$ cat src/rtl/mem_arb_pkg.sv
// Shared definitions for the two-port memory arbiter.
//   arb_state_t : arbiter FSM states (IDLE -> ACCESS -> RESP -> IDLE)
//   ADDR_W_DEF  : default byte-address width (64-byte memory)
//   DATA_W_DEF  : default word width (big-endian 16-bit words)
//   NUM_PORTS   : number of requesters
package mem_arb_pkg;

  typedef enum logic [1:0] {
    IDLE   = 2'd0,
    ACCESS = 2'd1,
    RESP   = 2'd2
  } arb_state_t;

  localparam int ADDR_W_DEF = 6;
  localparam int DATA_W_DEF = 16;
  localparam int NUM_PORTS  = 2;

endpackage

$ cat src/rtl/mem_arbiter_rr_pick2.sv
// Combinational two-requester round-robin selector.
//   req[1:0] : active requests
//   last     : port granted most recently
//   winner   : selected port (meaningful only when valid=1)
//   valid    : at least one request is present
module rr_pick2 (
  input  logic [1:0] req,
  input  logic       last,
  output logic       winner,
  output logic       valid
);

  always_comb begin
    valid  = |req;
    // A single requester wins outright; on a tie the port that was not
    // granted last goes next.
    winner = req[1];
    if (req == 2'b11) begin
      winner = ~last;
    end
  end

endmodule

$ cat src/rtl/mem_arbiter.sv
// Two-port round-robin arbiter in front of a shared byte-addressed memory.
// Each access takes three cycles: IDLE (request sampled), ACCESS (grant
// pulse, memory strobe), RESP (done/err pulse, read data already captured).
//   clock, reset                 : clock, async active-high reset
//   req/we/addr/wdata 0 and 1    : requester inputs, held until grant
//   gnt/done/err/rdata 0 and 1   : per-port handshake pulses and read word
//   mem_addr/mem_wdata           : latched access address and write word
//   mem_read/mem_write           : one-cycle strobes during ACCESS
//   mem_rdata                    : combinational read word from the memory
module mem_arbiter
  import mem_arb_pkg::*;
#(
  parameter int ADDR_W = ADDR_W_DEF,
  parameter int DATA_W = DATA_W_DEF
) (
  input  logic              clock,
  input  logic              reset,
  input  logic              req0,
  input  logic              we0,
  input  logic [ADDR_W-1:0] addr0,
  input  logic [DATA_W-1:0] wdata0,
  input  logic              req1,
  input  logic              we1,
  input  logic [ADDR_W-1:0] addr1,
  input  logic [DATA_W-1:0] wdata1,
  output logic              gnt0,
  output logic              done0,
  output logic              err0,
  output logic [DATA_W-1:0] rdata0,
  output logic              gnt1,
  output logic              done1,
  output logic              err1,
  output logic [DATA_W-1:0] rdata1,
  output logic [ADDR_W-1:0] mem_addr,
  output logic [DATA_W-1:0] mem_wdata,
  output logic              mem_read,
  output logic              mem_write,
  input  logic [DATA_W-1:0] mem_rdata
);

  arb_state_t              state_reg;
  logic                    last_reg;
  logic                    port_reg;
  logic                    we_reg;
  logic [ADDR_W-1:0]       addr_reg;
  logic [DATA_W-1:0]       wdata_reg;
  logic                    mem_read_reg;
  logic                    mem_write_reg;
  logic [NUM_PORTS-1:0]    gnt_reg;
  logic [NUM_PORTS-1:0]    done_reg;
  logic [NUM_PORTS-1:0]    err_reg;
  logic [DATA_W-1:0]       rdata_reg [NUM_PORTS];

  logic                    pick_winner;
  logic                    pick_valid;
  logic                    sel_we;
  logic [ADDR_W-1:0]       sel_addr;
  logic [DATA_W-1:0]       sel_wdata;

  rr_pick2 u_pick (
    .req    ({req1, req0}),
    .last   (last_reg),
    .winner (pick_winner),
    .valid  (pick_valid)
  );

  assign sel_we    = pick_winner ? we1    : we0;
  assign sel_addr  = pick_winner ? addr1  : addr0;
  assign sel_wdata = pick_winner ? wdata1 : wdata0;

  always_ff @(posedge clock or posedge reset) begin
    if (reset) begin
      state_reg     <= IDLE;
      last_reg      <= 1'b1;
      port_reg      <= 1'b0;
      we_reg        <= 1'b0;
      addr_reg      <= '0;
      wdata_reg     <= '0;
      mem_read_reg  <= 1'b0;
      mem_write_reg <= 1'b0;
      gnt_reg       <= '0;
      done_reg      <= '0;
      err_reg       <= '0;
      rdata_reg[0]  <= '0;
      rdata_reg[1]  <= '0;
    end else begin
      // All handshake outputs and memory strobes are single-cycle pulses.
      gnt_reg       <= '0;
      done_reg      <= '0;
      err_reg       <= '0;
      mem_read_reg  <= 1'b0;
      mem_write_reg <= 1'b0;
      case (state_reg)
        IDLE: begin
          if (pick_valid) begin
            state_reg              <= ACCESS;
            last_reg               <= pick_winner;
            port_reg               <= pick_winner;
            we_reg                 <= sel_we;
            addr_reg               <= sel_addr;
            wdata_reg              <= sel_wdata;
            gnt_reg[pick_winner]   <= 1'b1;
            // Odd addresses are misaligned: the memory is never strobed.
            mem_read_reg           <= ~sel_we & ~sel_addr[0];
            mem_write_reg          <= sel_we & ~sel_addr[0];
          end
        end
        ACCESS: begin
          state_reg          <= RESP;
          done_reg[port_reg] <= 1'b1;
          err_reg[port_reg]  <= addr_reg[0];
          if (!we_reg && !addr_reg[0]) begin
            rdata_reg[port_reg] <= mem_rdata;
          end
        end
        RESP: begin
          state_reg <= IDLE;
        end
        default: begin
          state_reg <= IDLE;
        end
      endcase
    end
  end

  assign gnt0      = gnt_reg[0];
  assign gnt1      = gnt_reg[1];
  assign done0     = done_reg[0];
  assign done1     = done_reg[1];
  assign err0      = err_reg[0];
  assign err1      = err_reg[1];
  assign rdata0    = rdata_reg[0];
  assign rdata1    = rdata_reg[1];
  assign mem_addr  = addr_reg;
  assign mem_wdata = wdata_reg;
  assign mem_read  = mem_read_reg;
  assign mem_write = mem_write_reg;

endmodule
$ cat config.mk
export PLATFORM = asap7
export DESIGN_NAME = mem_arbiter
export DESIGN_NICKNAME = d
export VERILOG_FILES = /design/src/rtl/mem_arb_pkg.sv /design/src/rtl/mem_arbiter_rr_pick2.sv /design/src/rtl/mem_arbiter.sv
export SDC_FILE = /design/constraint.sdc
export NUM_CORES = 1
export LEC_CHECK = 0
export BUFFER_PORTS_ARGS = -buffer_cell BUFx2_ASAP7_75t_R
export CAP_MARGIN = 20
export CORE_MARGIN = 1.2
export CORE_UTILIZATION = 46
export CORNER = WC
export CTS_BUF_LIST = BUFx16f_ASAP7_75t_R
export CTS_CLUSTER_SIZE = 28
export DETAILED_ROUTE_END_ITERATION = 6
export PLACE_DENSITY = 0.83
export REMOVE_ABC_BUFFERS = 1
export SETUP_SLACK_MARGIN = 30.0
export SLEW_MARGIN = 20
export SYNTH_ARGS = -nofsm -noshare
export SYNTH_HDL_FRONTEND = slang
export SYNTH_SLANG_ARGS = --single-unit
$ cat constraint.sdc
# times in ps, capacitances in fF
create_clock -name clock -period 610 [get_ports clock]
set_clock_uncertainty 5 [all_clocks]
set_input_delay 183 -clock clock [delete_from_list [all_inputs] [get_ports clock]]
set_output_delay 183 -clock clock [all_outputs]
set_load 2 [all_outputs]
== Word level (Yosys, flattened, before mapping) ==
Cells that the tools add are included.

* Add/sub/neg operators: 0
* $mul: 0
* Divide/modulo/power cells: 0
* Magnitude comparators: 6
* Equality and inequality tests: 3
* Shifts and indexed selects: 0
* Mux-type cells: 21
* Bitwise logic cells: 7
* Reductions and logical operators: 10

{| class="wikitable"
|+ Operator list
! operator !! number
|-
| $bwmux 32 || 1
|-
| $mux 16 || 2
|-
| $demux 16 s1 || 1
|-
| $mux 2 || 5
|-
| $mux 1 || 8
|-
| $mux 6 || 1
|-
| $logic_and 1x1->1 || 4
|-
| $lt 1x2->1 const B || 2
|-
| $pmux 2 s2 || 1
|-
| $reduce_and 2->1 || 2
|-
| $not 1->1 || 3
|-
| $and 1x1->1 || 2
|-
| $and 2x2->2 || 1
|-
| $demux 1 s1 || 2
|-
| $eq 2x1->1 const B || 1
|-
| $eq 2x2->1 const B || 1
|-
| $ge 1x1->1 const B || 2
|-
| $ge 2x2->1 const B || 1
|-
| $logic_not 1->1 || 2
|-
| $logic_not 2->1 || 1
|-
| $lt 2x1->1 const B || 1
|-
| $ne 2x2->1 const B || 1
|-
| $not 1->2 || 1
|-
| $reduce_or 2->1 || 1
|}

* Flip-flop bits (word level): 67
* Latch bits: 0
* Memory bits (writable): 0
* ROM bits: 0
* Input port bits: 66
* Memories: 0

== Longest topological paths before layout ==
Gate-level depths: netlist of the first run.

* Depth in word-level cells: 8
* Gate-level depth with buffers: 5
* Gate-level depth less buffers: 5

== Cells and area by module ==
A second synthesis of the first run with hierarchy kept.

* Cell total of the unflattened synthesis: 340
* Area total of the unflattened synthesis: 48.741 um^2

{| class="wikitable"
|+ Modules (own cells, without submodules)
! module !! instances !! cells each !! area each (um^2) !! seq. area each (um^2)
|-
| mem_arbiter || 1 || 337 || 48.478 || 25.398
|-
| rr_pick2 || 1 || 3 || 0.262 || 0.000
|}

== Worst setup path before layout of the first run ==
OpenSTA, ideal clock, no wires.

* Kind: input to register
* From: in req0
* To: reg mem_write_reg (netlist: mem_write)
* Library setup time: 34.0 ps
* Data arrival time: 361.5 ps
* Slack: 209.5 ps
* Cell stages on the path: 5
* Path buffers: 1
* Cell sequence: INVx1 OAI21x1 BUFx2 AND3x1 OA21x2

* Cells in the longest elaborated chain, start to end: 7

{| class="wikitable"
|+ Ends and longest elaborated chain
! element !! line !! source
|-
| start: declaration || mem_arbiter.sv:18 || <nowiki>input logic req0,</nowiki>
|-
| $eq 2x2->1 || mem_arbiter_rr_pick2.sv:18 || <nowiki>if (req == 2'b11) begin</nowiki>
|-
| $mux 1 || mem_arbiter_rr_pick2.sv:18 ||
|-
| $mux 6 || mem_arbiter.sv:68 || <nowiki>assign sel_addr = pick_winner ? addr1 : addr0;</nowiki>
|-
| $not 1->1 || mem_arbiter.sv:105 || <nowiki>mem_write_reg <= sel_we & ~sel_addr[0];</nowiki>
|-
| $and 1x1->1 || mem_arbiter.sv:105 ||
|-
| $mux 1 * || mem_arbiter.sv:95 || <nowiki>if (pick_valid) begin</nowiki>
|-
| $mux 1 * || mem_arbiter.sv:93 || <nowiki>case (state_reg)</nowiki>
|-
| end signal: assignment || mem_arbiter.sv:105 ||
|-
| end: declaration || mem_arbiter.sv:48 || <nowiki>logic mem_write_reg;</nowiki>
|}

Mark *: on every way between the ends. The rest lies on a longest branch, timed or not.
A chain may end at the register's enable or synchronous reset.

== Worst setup path after layout of the first run ==
* From: in req1
* To: reg addr_reg[5] (netlist: mem_addr[5])

* Cells in the longest elaborated chain, start to end: 3

{| class="wikitable"
|+ Ends and longest elaborated chain
! element !! line !! source
|-
| start: declaration || mem_arbiter.sv:22 || <nowiki>input logic req1,</nowiki>
|-
| $eq 2x2->1 || mem_arbiter_rr_pick2.sv:18 ||
|-
| $mux 1 || mem_arbiter_rr_pick2.sv:18 ||
|-
| $mux 6 || mem_arbiter.sv:68 ||
|-
| end signal: assignment || mem_arbiter.sv:100 || <nowiki>addr_reg <= sel_addr;</nowiki>
|-
| end: declaration || mem_arbiter.sv:45 || <nowiki>logic [ADDR_W-1:0] addr_reg;</nowiki>
|}

Several ways; a longest one is shown, not always the timed one.

==> flow_summary.toml, run 1 <==
[status]
status = "complete, no violations"

[clock_network]
clockBufferDepth = 2
clk-insertion-delay-late_ps = 64
cts_setup_buffers = 0
cts_tree = "built"
cts.hold.buffers_added = 0
h-tree-depth = 3
cts_root_buffer = "BUFx16f"
cts_resized = 0
cts_num_sinks = 67
path_clk_slew_ps = 15
numCtsBuffers = 9

[yosys]
ys_warn_count = 1
avgSynthCellArea_um2 = 0.148
synth.largest_area_cell = "DFFASRHQNx1"
synth_cell_types = 20
ys_seq_elements = 67
synthCells = 306
synth_seq_area_share = 0.562
synth_top_area_frac = 0.562
synth_area_leaders = "DFFASRHQNx1 (56%), OA21x2 (7.7%), INVx1 (6.9%)"
synth_area_um2 = 45.2

[flow_run]
cap_viol_max_count = 0

[setup_path]
cp.required_ps = 654
cp_top_family = "compound AO/OA/AOI/OAI gates"
path_cells = "BUFx2 > OAI21x1 > INVx3 > AND3x1 > AO221x1"
cp.arrival_ps = 492
start_kind = "input pin"
crit_path_end_kind = "flop"
crit_fanout = 25
critical_path_class = "in -> reg"
critPathSlowestCell = "OAI21x1"
slowest_delay_ps = 91
path_buf_inv = 2

[timing]
layout_worst_path_cycle_share = 0.734
slew_viol_final = 0
hold_viol_final = 0
layout_min_cycle_time_ps = 448
setup-violations-final = 0
fmax_ghz = 2.23
worst_slew_pin_slew_ps = 224
setup_tns_ps = 0
rsz0062_at_grt = "false"
slew_headroom = 0.302

[grt]
top_usage_layer = "M2"
grt_usage = 0.0824
grt_overflow = 0
use_m4 = 0.0532
grt_max_degree = 43
use_m3 = 0.152
grtUsagem2 = 0.171
grt_pass1_vias = 3358
grt_pass1_wl_um = 1610

[detailed_routing]
drt_wl_total_um = 997
vias_per_cell = 5.75
remaining_drc_errors = 0
wl_per_cell_um = 1.72
via_count = 3321
ant_nets = 0
first_iter_violations = 96
first_pass_iters = 3

[floorplanning]
core_um2 = 95.5
die_x_um = 12.3
die_y_um = 12.3
initial_utilization = 0.473
pin_count = 128
dieArea_um2 = 152
rows = 36

[place]
placed_cells = 562
io_buffer_count = 127
finalWeightedCongestion = 0.514
hpwlAfterDp_um = 764

[final_layout]
final_nets = 567
fillers = 524
areaGrowthSynthToFinish_pct = 37.7
layout-drive-gt1-share = 0.447
n_antenna_cell = 0
seqCellArea_um2 = 25.4
final_cells = 578
multiInputGateArea_um2 = 15.2
final_common_cell = "BUFx2"
mostFrequentLayoutCells = "BUFx2 (129), INVx1 (70), DFFASRHQNx1 (67), TIEHIx1 (67), NAND2x1 (35)"

[power]
total_leakage_power_nw = 566
power.density_mw_per_mm2 = 9470
power_uw = 589
ir_worst_vdd_mv = 3.54

[worst_hold_path]
hold_class = "reg -> reg"
## Yosys cell counts, drive strengths merged
cell / number
AOI22: 1
AND3: 8
OA22: 18
TIEHI: 1
AO21: 20
AOI21: 2
DFFASRHQN: 67
OAI21: 2
BUF: 15
AO221: 4
NAND2: 35
INV: 72
AND2: 23
OA21: 34
OR4: 2
OR3: 2
## worst register-to-register path, stage by stage, from the launching register on
cell and delay, ps:
DFFASRHQNx1 102, AND2x2 48, OAI21x1 69, INVx3 86
AND3x1 52, AO221x1 33
## path summary, 6_finish.rpt
path	start	to	slack (ps)	depth (start not counted)
max	req1	mem_addr[5]	162	5
min	we_reg	we_reg	84	1
max reg2reg	state_reg[1]	mem_addr[5]	179	5
min reg2reg	we_reg	we_reg	84	1
max in group asynchronous	reset	rdata1[1]	308	3
min in group asynchronous	reset	rdata0[0]	143	2
## stage by stage
stage / worst slack [ps] / hold slack (ps) / area, um^2 / util
2_1_floorplan: 11.9 / 78.9 / 46.7 / -
3_3_place_gp: 112 / 81.3 / 58.5 / 0.612
3_5_place_dp: 105 / 84.7 / 58.8 / 0.615
4_1_cts: 165 / 84.7 / 62.2 / 0.651
5_1_grt: 153 / 87.4 / 62.2 / 0.651
6_report: 162 / 84.1 / 62.2 / 0.651
## report_power, final
part | leakage (nW) | switching (mW) | internal, mW
registers | 164 | 0.0277 | 0.179
logic | 331 | 0.121 | 0.132
clock network | 71.4 | 0.0463 | 0.0826
total | 566 | 0.195 | 0.393
## cell families after synthesis
group / share of synthesized area
buf+inv: 0.100
compound gates: 0.200
simple gates: 0.136
flops: 0.562
other cells: 0.000968
## layout make-up
class,count,share of cell area
clock buffers,9,0.0464
multi-input cells,151,0.244
well taps,72,0.0338
inverters,72,0.0516
repair buffers,133,0.160
tie cells,67,0.0471
flip-flops and latches,67,0.408
clock inverters,7,0.00844
## layer usage
layer	wire, um	up-vias
M1	-	1278
M2	342	1727
M3	445	265
M4	161	51
M5	48	0
M6	0	0
M7	0	-
Power figures use the tool's default switching activity.
==> run 2, diff against run 1 <==
CORE_UTILIZATION = 51   (was 46)
PLACE_DENSITY = 0.87   (was 0.83)
clock period = 469 ps   (was 610 ps; I/O delays follow)
==> run 2 against run 1 <==
Net effect: combinational power is 30% higher; register-to-register slack worse by 97 ps; via count grew 0.27%; sequential cell count did not move; non-clock buffer count rose by 3; design area shrank 0.21%.
==> flow_summary.toml, run 2 (synthesized netlist as in run 1, its figures left out) <==
[clock_network]
numCtsBuffers = 9
cts_setup_buffers = 0
cts_num_sinks = 67
h-tree-depth = 3
cts_root_buffer = "BUFx16f"
cts_tree = "built"
path_clk_slew_ps = 15
cts.hold.buffers_added = 0
clockBufferDepth = 2
cts_resized = 0
clk-insertion-delay-late_ps = 64

[detailed_routing]
routed-wl-m4_um = 160
m3_length_um = 428
remaining_drc_errors = 0
first_iter_violations = 109
first_pass_iters = 3
drt_wl_total_um = 966
vias_per_cell = 5.77
wl_per_cell_um = 1.67
drt-m2-wl_um = 321
via_count = 3330
ant_nets = 0

[setup_path]
r2r_setup_slack_ps = 83
start_kind = "flop"
critPathCapture = "rdata0[8]"
path_cells = "INVx1 > OR4x1 > BUFx3 > NAND2x1 > OA21x2"
cp_top_family = "flip-flops"
cp.required_ps = 493
slowest_delay_ps = 103
path_buf_inv = 2
path_depth = 5
crit_path_end_kind = "flop"
crit_fanout = 32
critPathLaunch = "state_reg[1]"
reg2reg_from = "state_reg[1]"
critical_path_class = "reg -> reg"
critPathSlowestCell = "DFFASRHQNx1"
reg2reg_depth = 5
cp.arrival_ps = 410
reg2reg_to = "rdata0[8]"

[timing]
layout_min_cycle_time_ps = 386
worst_slew_pin_slew_ps = 159
setup-violations-final = 0
slew_headroom = 0.502
fmax_ghz = 2.59
rsz0062_at_grt = "false"
setup_ws_ps = 82.8
hold_viol_final = 0
slew_viol_final = 0
layout_worst_path_cycle_share = 0.823

[floorplanning]
core_um2 = 85.8
die_y_um = 11.8
dieArea_um2 = 139
initial_utilization = 0.527
die_x_um = 11.8
pin_count = 128
rows = 34

[grt]
grt_pass1_wl_um = 1560
grt_max_degree = 36
grt_pass1_vias = 3277
grt_usage = 0.0877
grt_overflow = 0

[place]
place_ws_ps = 67.3
io_buffer_count = 127
finalWeightedCongestion = 0.534
hpwlAfterDp_um = 761

[final_layout]
mostFrequentLayoutCells = "BUFx2 (131), INVx1 (71), DFFASRHQNx1 (67), TIEHIx1 (67), NAND2x1 (35)"
utilization = 0.724
final_common_cell = "BUFx2"
layout-drive-gt1-share = 0.448
n_antenna_cell = 0
final_nets = 570
areaGrowthSynthToFinish_pct = 37.4

[worst_hold_path]
hold_class = "reg -> reg"

[status]
status = "complete, no violations"

[power]
total_leakage_power_nw = 564
power.density_mw_per_mm2 = 12300
power_uw = 761
ir_worst_vdd_mv = 3.97

[flow_run]
cap_viol_max_count = 0
run 2: cell types whose count changed in the layout (fill, tap and decap cells not counted), sizes merged:
cell	before	now
BUF	142	145
run 2: per-layer routing:
layer / up-vias / GRT usage / share of wire
M5: 0 / 0.0350 / 0.057
M6: 0 / 0 / 0
M7: - / 0 / 0
M3: 263 / 0.162 / 0.44
M2: 1732 / 0.182 / 0.33
M1: 1284 / - / -
M4: 51 / 0.0579 / 0.17
run 2: through the flow:
stage          cells  TNS (ps)  hold WS [ps]  cell area [um^2]
3_3_place_gp     561         0          82.3              58.7
3_5_place_dp     561         0          83.5              58.7
4_1_cts          577         0          83.5              62.1
6_report         577         0          83.3              62.1
5_1_grt          577         0          86.0              62.1
2_1_floorplan    357     -86.8          78.9              46.7
run 2: area by class of cell:
type                       count  area, um^2
sequential                    67        25.4
fill                         436        23.7
clock inverter                 7       0.452
multi-input combinational    151        15.2
inverter                      72        3.21
tap                           68        1.98
clock buffer                   9        2.89
timing repair buffer         136        10.0
tie                           67        2.93
run 2: worst min-delay path by stage:
stage | from | to | slack, ps | cells after the start
finish | we_reg | we_reg | 83 | 1
global route | we_reg | we_reg | 86 | 1
CTS | we_reg | we_reg | 84 | 1
detailed placement | we_reg | we_reg | 84 | 1
global placement | we_reg | we_reg | 82 | 1
floorplan | we_reg | we_reg | 79 | 1
run 2: power breakdown:
| group | leakage, nW | internal [mW] | total (mW) | switching [mW] |
|---|---|---|---|---|
| combinational | 330 | 0.170 | 0.328 | 0.158 |
| sequential | 164 | 0.233 | 0.269 | 0.0361 |
| clock | 69.7 | 0.106 | 0.164 | 0.0576 |
==> run 3, diff against run 2 <==
ABC_AREA = 1   (was unset)
CORE_UTILIZATION = 47   (was 51)
PLACE_DENSITY = 0.83   (was 0.87)
clock period = 320 ps   (was 469 ps; I/O delays follow)
==> run 3 against run 2 <==
Net effect: the run now ends with setup timing unresolved; first-iteration DRC count decreased by 20%; clock power up 44%; setup slack worse by 92 ps; design area is 30% higher; global-route usage grew 0.88 points; routed wire length is 30% higher; total power increased by 79%; sequential power rose by 36%; critical endpoint is now mem_addr[0]; highest routed layer unchanged.
==> flow_summary.toml, run 3 <==
[final_layout]
multiInputGateArea_um2 = 19.7
layout-drive-gt1-share = 0.450
fillers = 456
seqCellArea_um2 = 25.4
n_antenna_cell = 0
final_nets = 737
areaGrowthSynthToFinish_pct = 59.5
final_cells = 750
mostFrequentLayoutCells = "BUFx2 (149), INVx1 (77), DFFASRHQNx1 (67), TIEHIx1 (67), BUFx3 (57)"
final_common_cell = "BUFx2"

[setup_path]
cp.arrival_ps = 228
start_kind = "flop"
reg2reg_depth = 5
crit_path_end_kind = "primary output"
critical_path_class = "reg -> out"
reg2reg_to = "rdata1[1]"
reg2reg_from = "state_reg[1]"
r2r_setup_slack_ps = -7
crit_fanout = 2
cp.required_ps = 219

[grt]
grt_overflow = 0
grt_usage = 0.0964
grt_max_degree = 28
grt_pass1_wl_um = 2050
grt_pass1_vias = 4299

[yosys]
synth_flop_cell = "DFFASRHQNx1"
yosys.area_share.simple = 0.150
ys_seq_elements = 67
avgSynthCellArea_um2 = 0.140
synth_area_um2 = 50.6
synth_top_area_frac = 0.502
synth_fa_ha_area_frac = 0
synth.largest_area_cell = "DFFASRHQNx1"
synth_cell_types = 19
synth_comb_area_leader = "compound AO/OA/AOI/OAI gates"
synth_common_cells = "INVx1 (91), DFFASRHQNx1 (67), OAI21x1 (56)"
ys_warn_count = 1
synth-compound-area-share = 0.230
yosysMostFrequentCell = "INVx1"
synth_area_leaders = "DFFASRHQNx1 (50%), OAI21x1 (13%), INVx1 (7.9%)"
ys_async_sr_fraction = 1.00
synth_xor_area_frac = 0
synth_seq_area_share = 0.502
synthCells = 362

[detailed_routing]
ant_nets = 0
via_count = 4248
wl_per_cell_um = 1.67
vias_per_cell = 5.66
remaining_drc_errors = 0
first_pass_iters = 4
first_iter_violations = 87
drt_wl_total_um = 1260

[timing]
hold_viol_final = 0
setup-violations-final = 37
layout_min_cycle_time_ps = 329
rsz0062_at_grt = "true"
layout_worst_path_cycle_share = 1.03
slew_headroom = 0.583
slew_viol_final = 0
worst_slew_pin_slew_ps = 133
setup_tns_ps = -100
setup_ws_ps = -9.23
fmax_ghz = 3.04

[power]
power.density_mw_per_mm2 = 16900
ir_worst_vdd_mv = 8.17
total_leakage_power_nw = 889

[clock_network]
h-tree-depth = 3
cts_num_sinks = 67
clockBufferDepth = 2
path_clk_slew_ps = 15
numCtsBuffers = 9
cts.hold.buffers_added = 0
clk-insertion-delay-late_ps = 64
cts_root_buffer = "BUFx16f"
cts_tree = "built"

[floorplanning]
die_x_um = 12.8
pin_count = 128
rows = 37
core_um2 = 103
initial_utilization = 0.491
dieArea_um2 = 163
die_y_um = 12.8

[place]
io_buffer_count = 127
placed_cells = 639
finalWeightedCongestion = 0.533
hpwlAfterDp_um = 863

[status]
violations = "setup timing"
status = "complete, but fails checks"

[flow_run]
cap_viol_max_count = 0

[worst_hold_path]
whs_path_depth = 3
hold_class = "in -> reg"
holdPathEnd = "mem_wdata[4]"
min_from = "wdata1[4]"
==> run 3: changes by cell type in the layout (fill, tap and decap cells not counted), moves of 19 or more <==
| cell | change |
|---|---|
| OAI21x1 | +54 |
| BUFx3 | +53 |
| NOR2x1 | +43 |
| BUFx6f | +40 |
| OA21x2 | -33 |
| NAND2x1 | -27 |
| AO21x1 | -19 |
| INVx2 | +19 |
==> run 3: how the worst max path moves through the flow <==
stage,start,end,cells after the start
6_report,mem_addr[0],mem_addr[0],3
5_1_grt,state_reg[1],rdata1[1],5
4_1_cts,mem_addr[0],mem_addr[0],3
3_5_place_dp,req0,mem_addr[4],6
3_3_place_gp,req0,mem_addr[3],6
2_1_floorplan,state_reg[1],we_reg,5
==> run 3: cell families (layout without fill, tap and decap cells) <==
| kind of cell | count (synthesis) | count (layout) |
|---|---|---|
| buffers and inverters | 114 | 362 |
| flip-flops | 67 | 67 |
| AO/OA/AOI/OAI | 95 | 95 |
| other | 1 | 67 |
| AND/OR/NAND/NOR | 85 | 85 |
==> run 3: layer usage <==
metal	up-vias	GRT usage	wire, um
M7	-	0	0
M1	1655	-	-
M5	0	0.0349	52
M3	301	0.205	650
M4	54	0.0423	157
M2	2238	0.189	395
M6	0	0	0
==> run 3: final cells by class <==
class	count	area share
clock inverters	7	0.00434
clock buffers	9	0.0358
inverters	95	0.0564
tie cells	67	0.0363
multi-input cells	180	0.245
well taps	74	0.0267
repair buffers	251	0.281
flip-flops and latches	67	0.315
==> run 3: report_power, final <==
part | switching [mW] | internal, mW
Combinational | 0.373 | 0.389
Clock | 0.0821 | 0.154
Sequential | 0.0431 | 0.322
==> run 3: repair_timing <==
item,CTS,global route
pin swaps,11,5
setup buffers,62,26
endpoints found under the setup margin,124,125
cloned,7,0
hold endpoints to repair,0,0
resized for setup,137,5
==> run 3: worst max-delay path, stage by stage, from the launching register on <==
cell and delay, ps:
DFFASRHQNx1 89, BUFx3 38, INVx2 13, BUFx6f 24
==> run 3: through the flow <==
step	worst slack (ps)	util	area (um^2)	hold slack [ps]	total power [mW]
2_1_floorplan	-471	-	51.9	74.6	0.733
3_3_place_gp	-26.7	0.644	66.4	77.9	0.874
3_5_place_dp	-35.2	0.644	66.4	77.8	0.885
4_1_cts	-10.4	0.763	78.6	58.6	1.32
5_1_grt	-16.9	0.783	80.7	58.7	1.41
6_report	-9.23	0.783	80.7	59.6	1.36
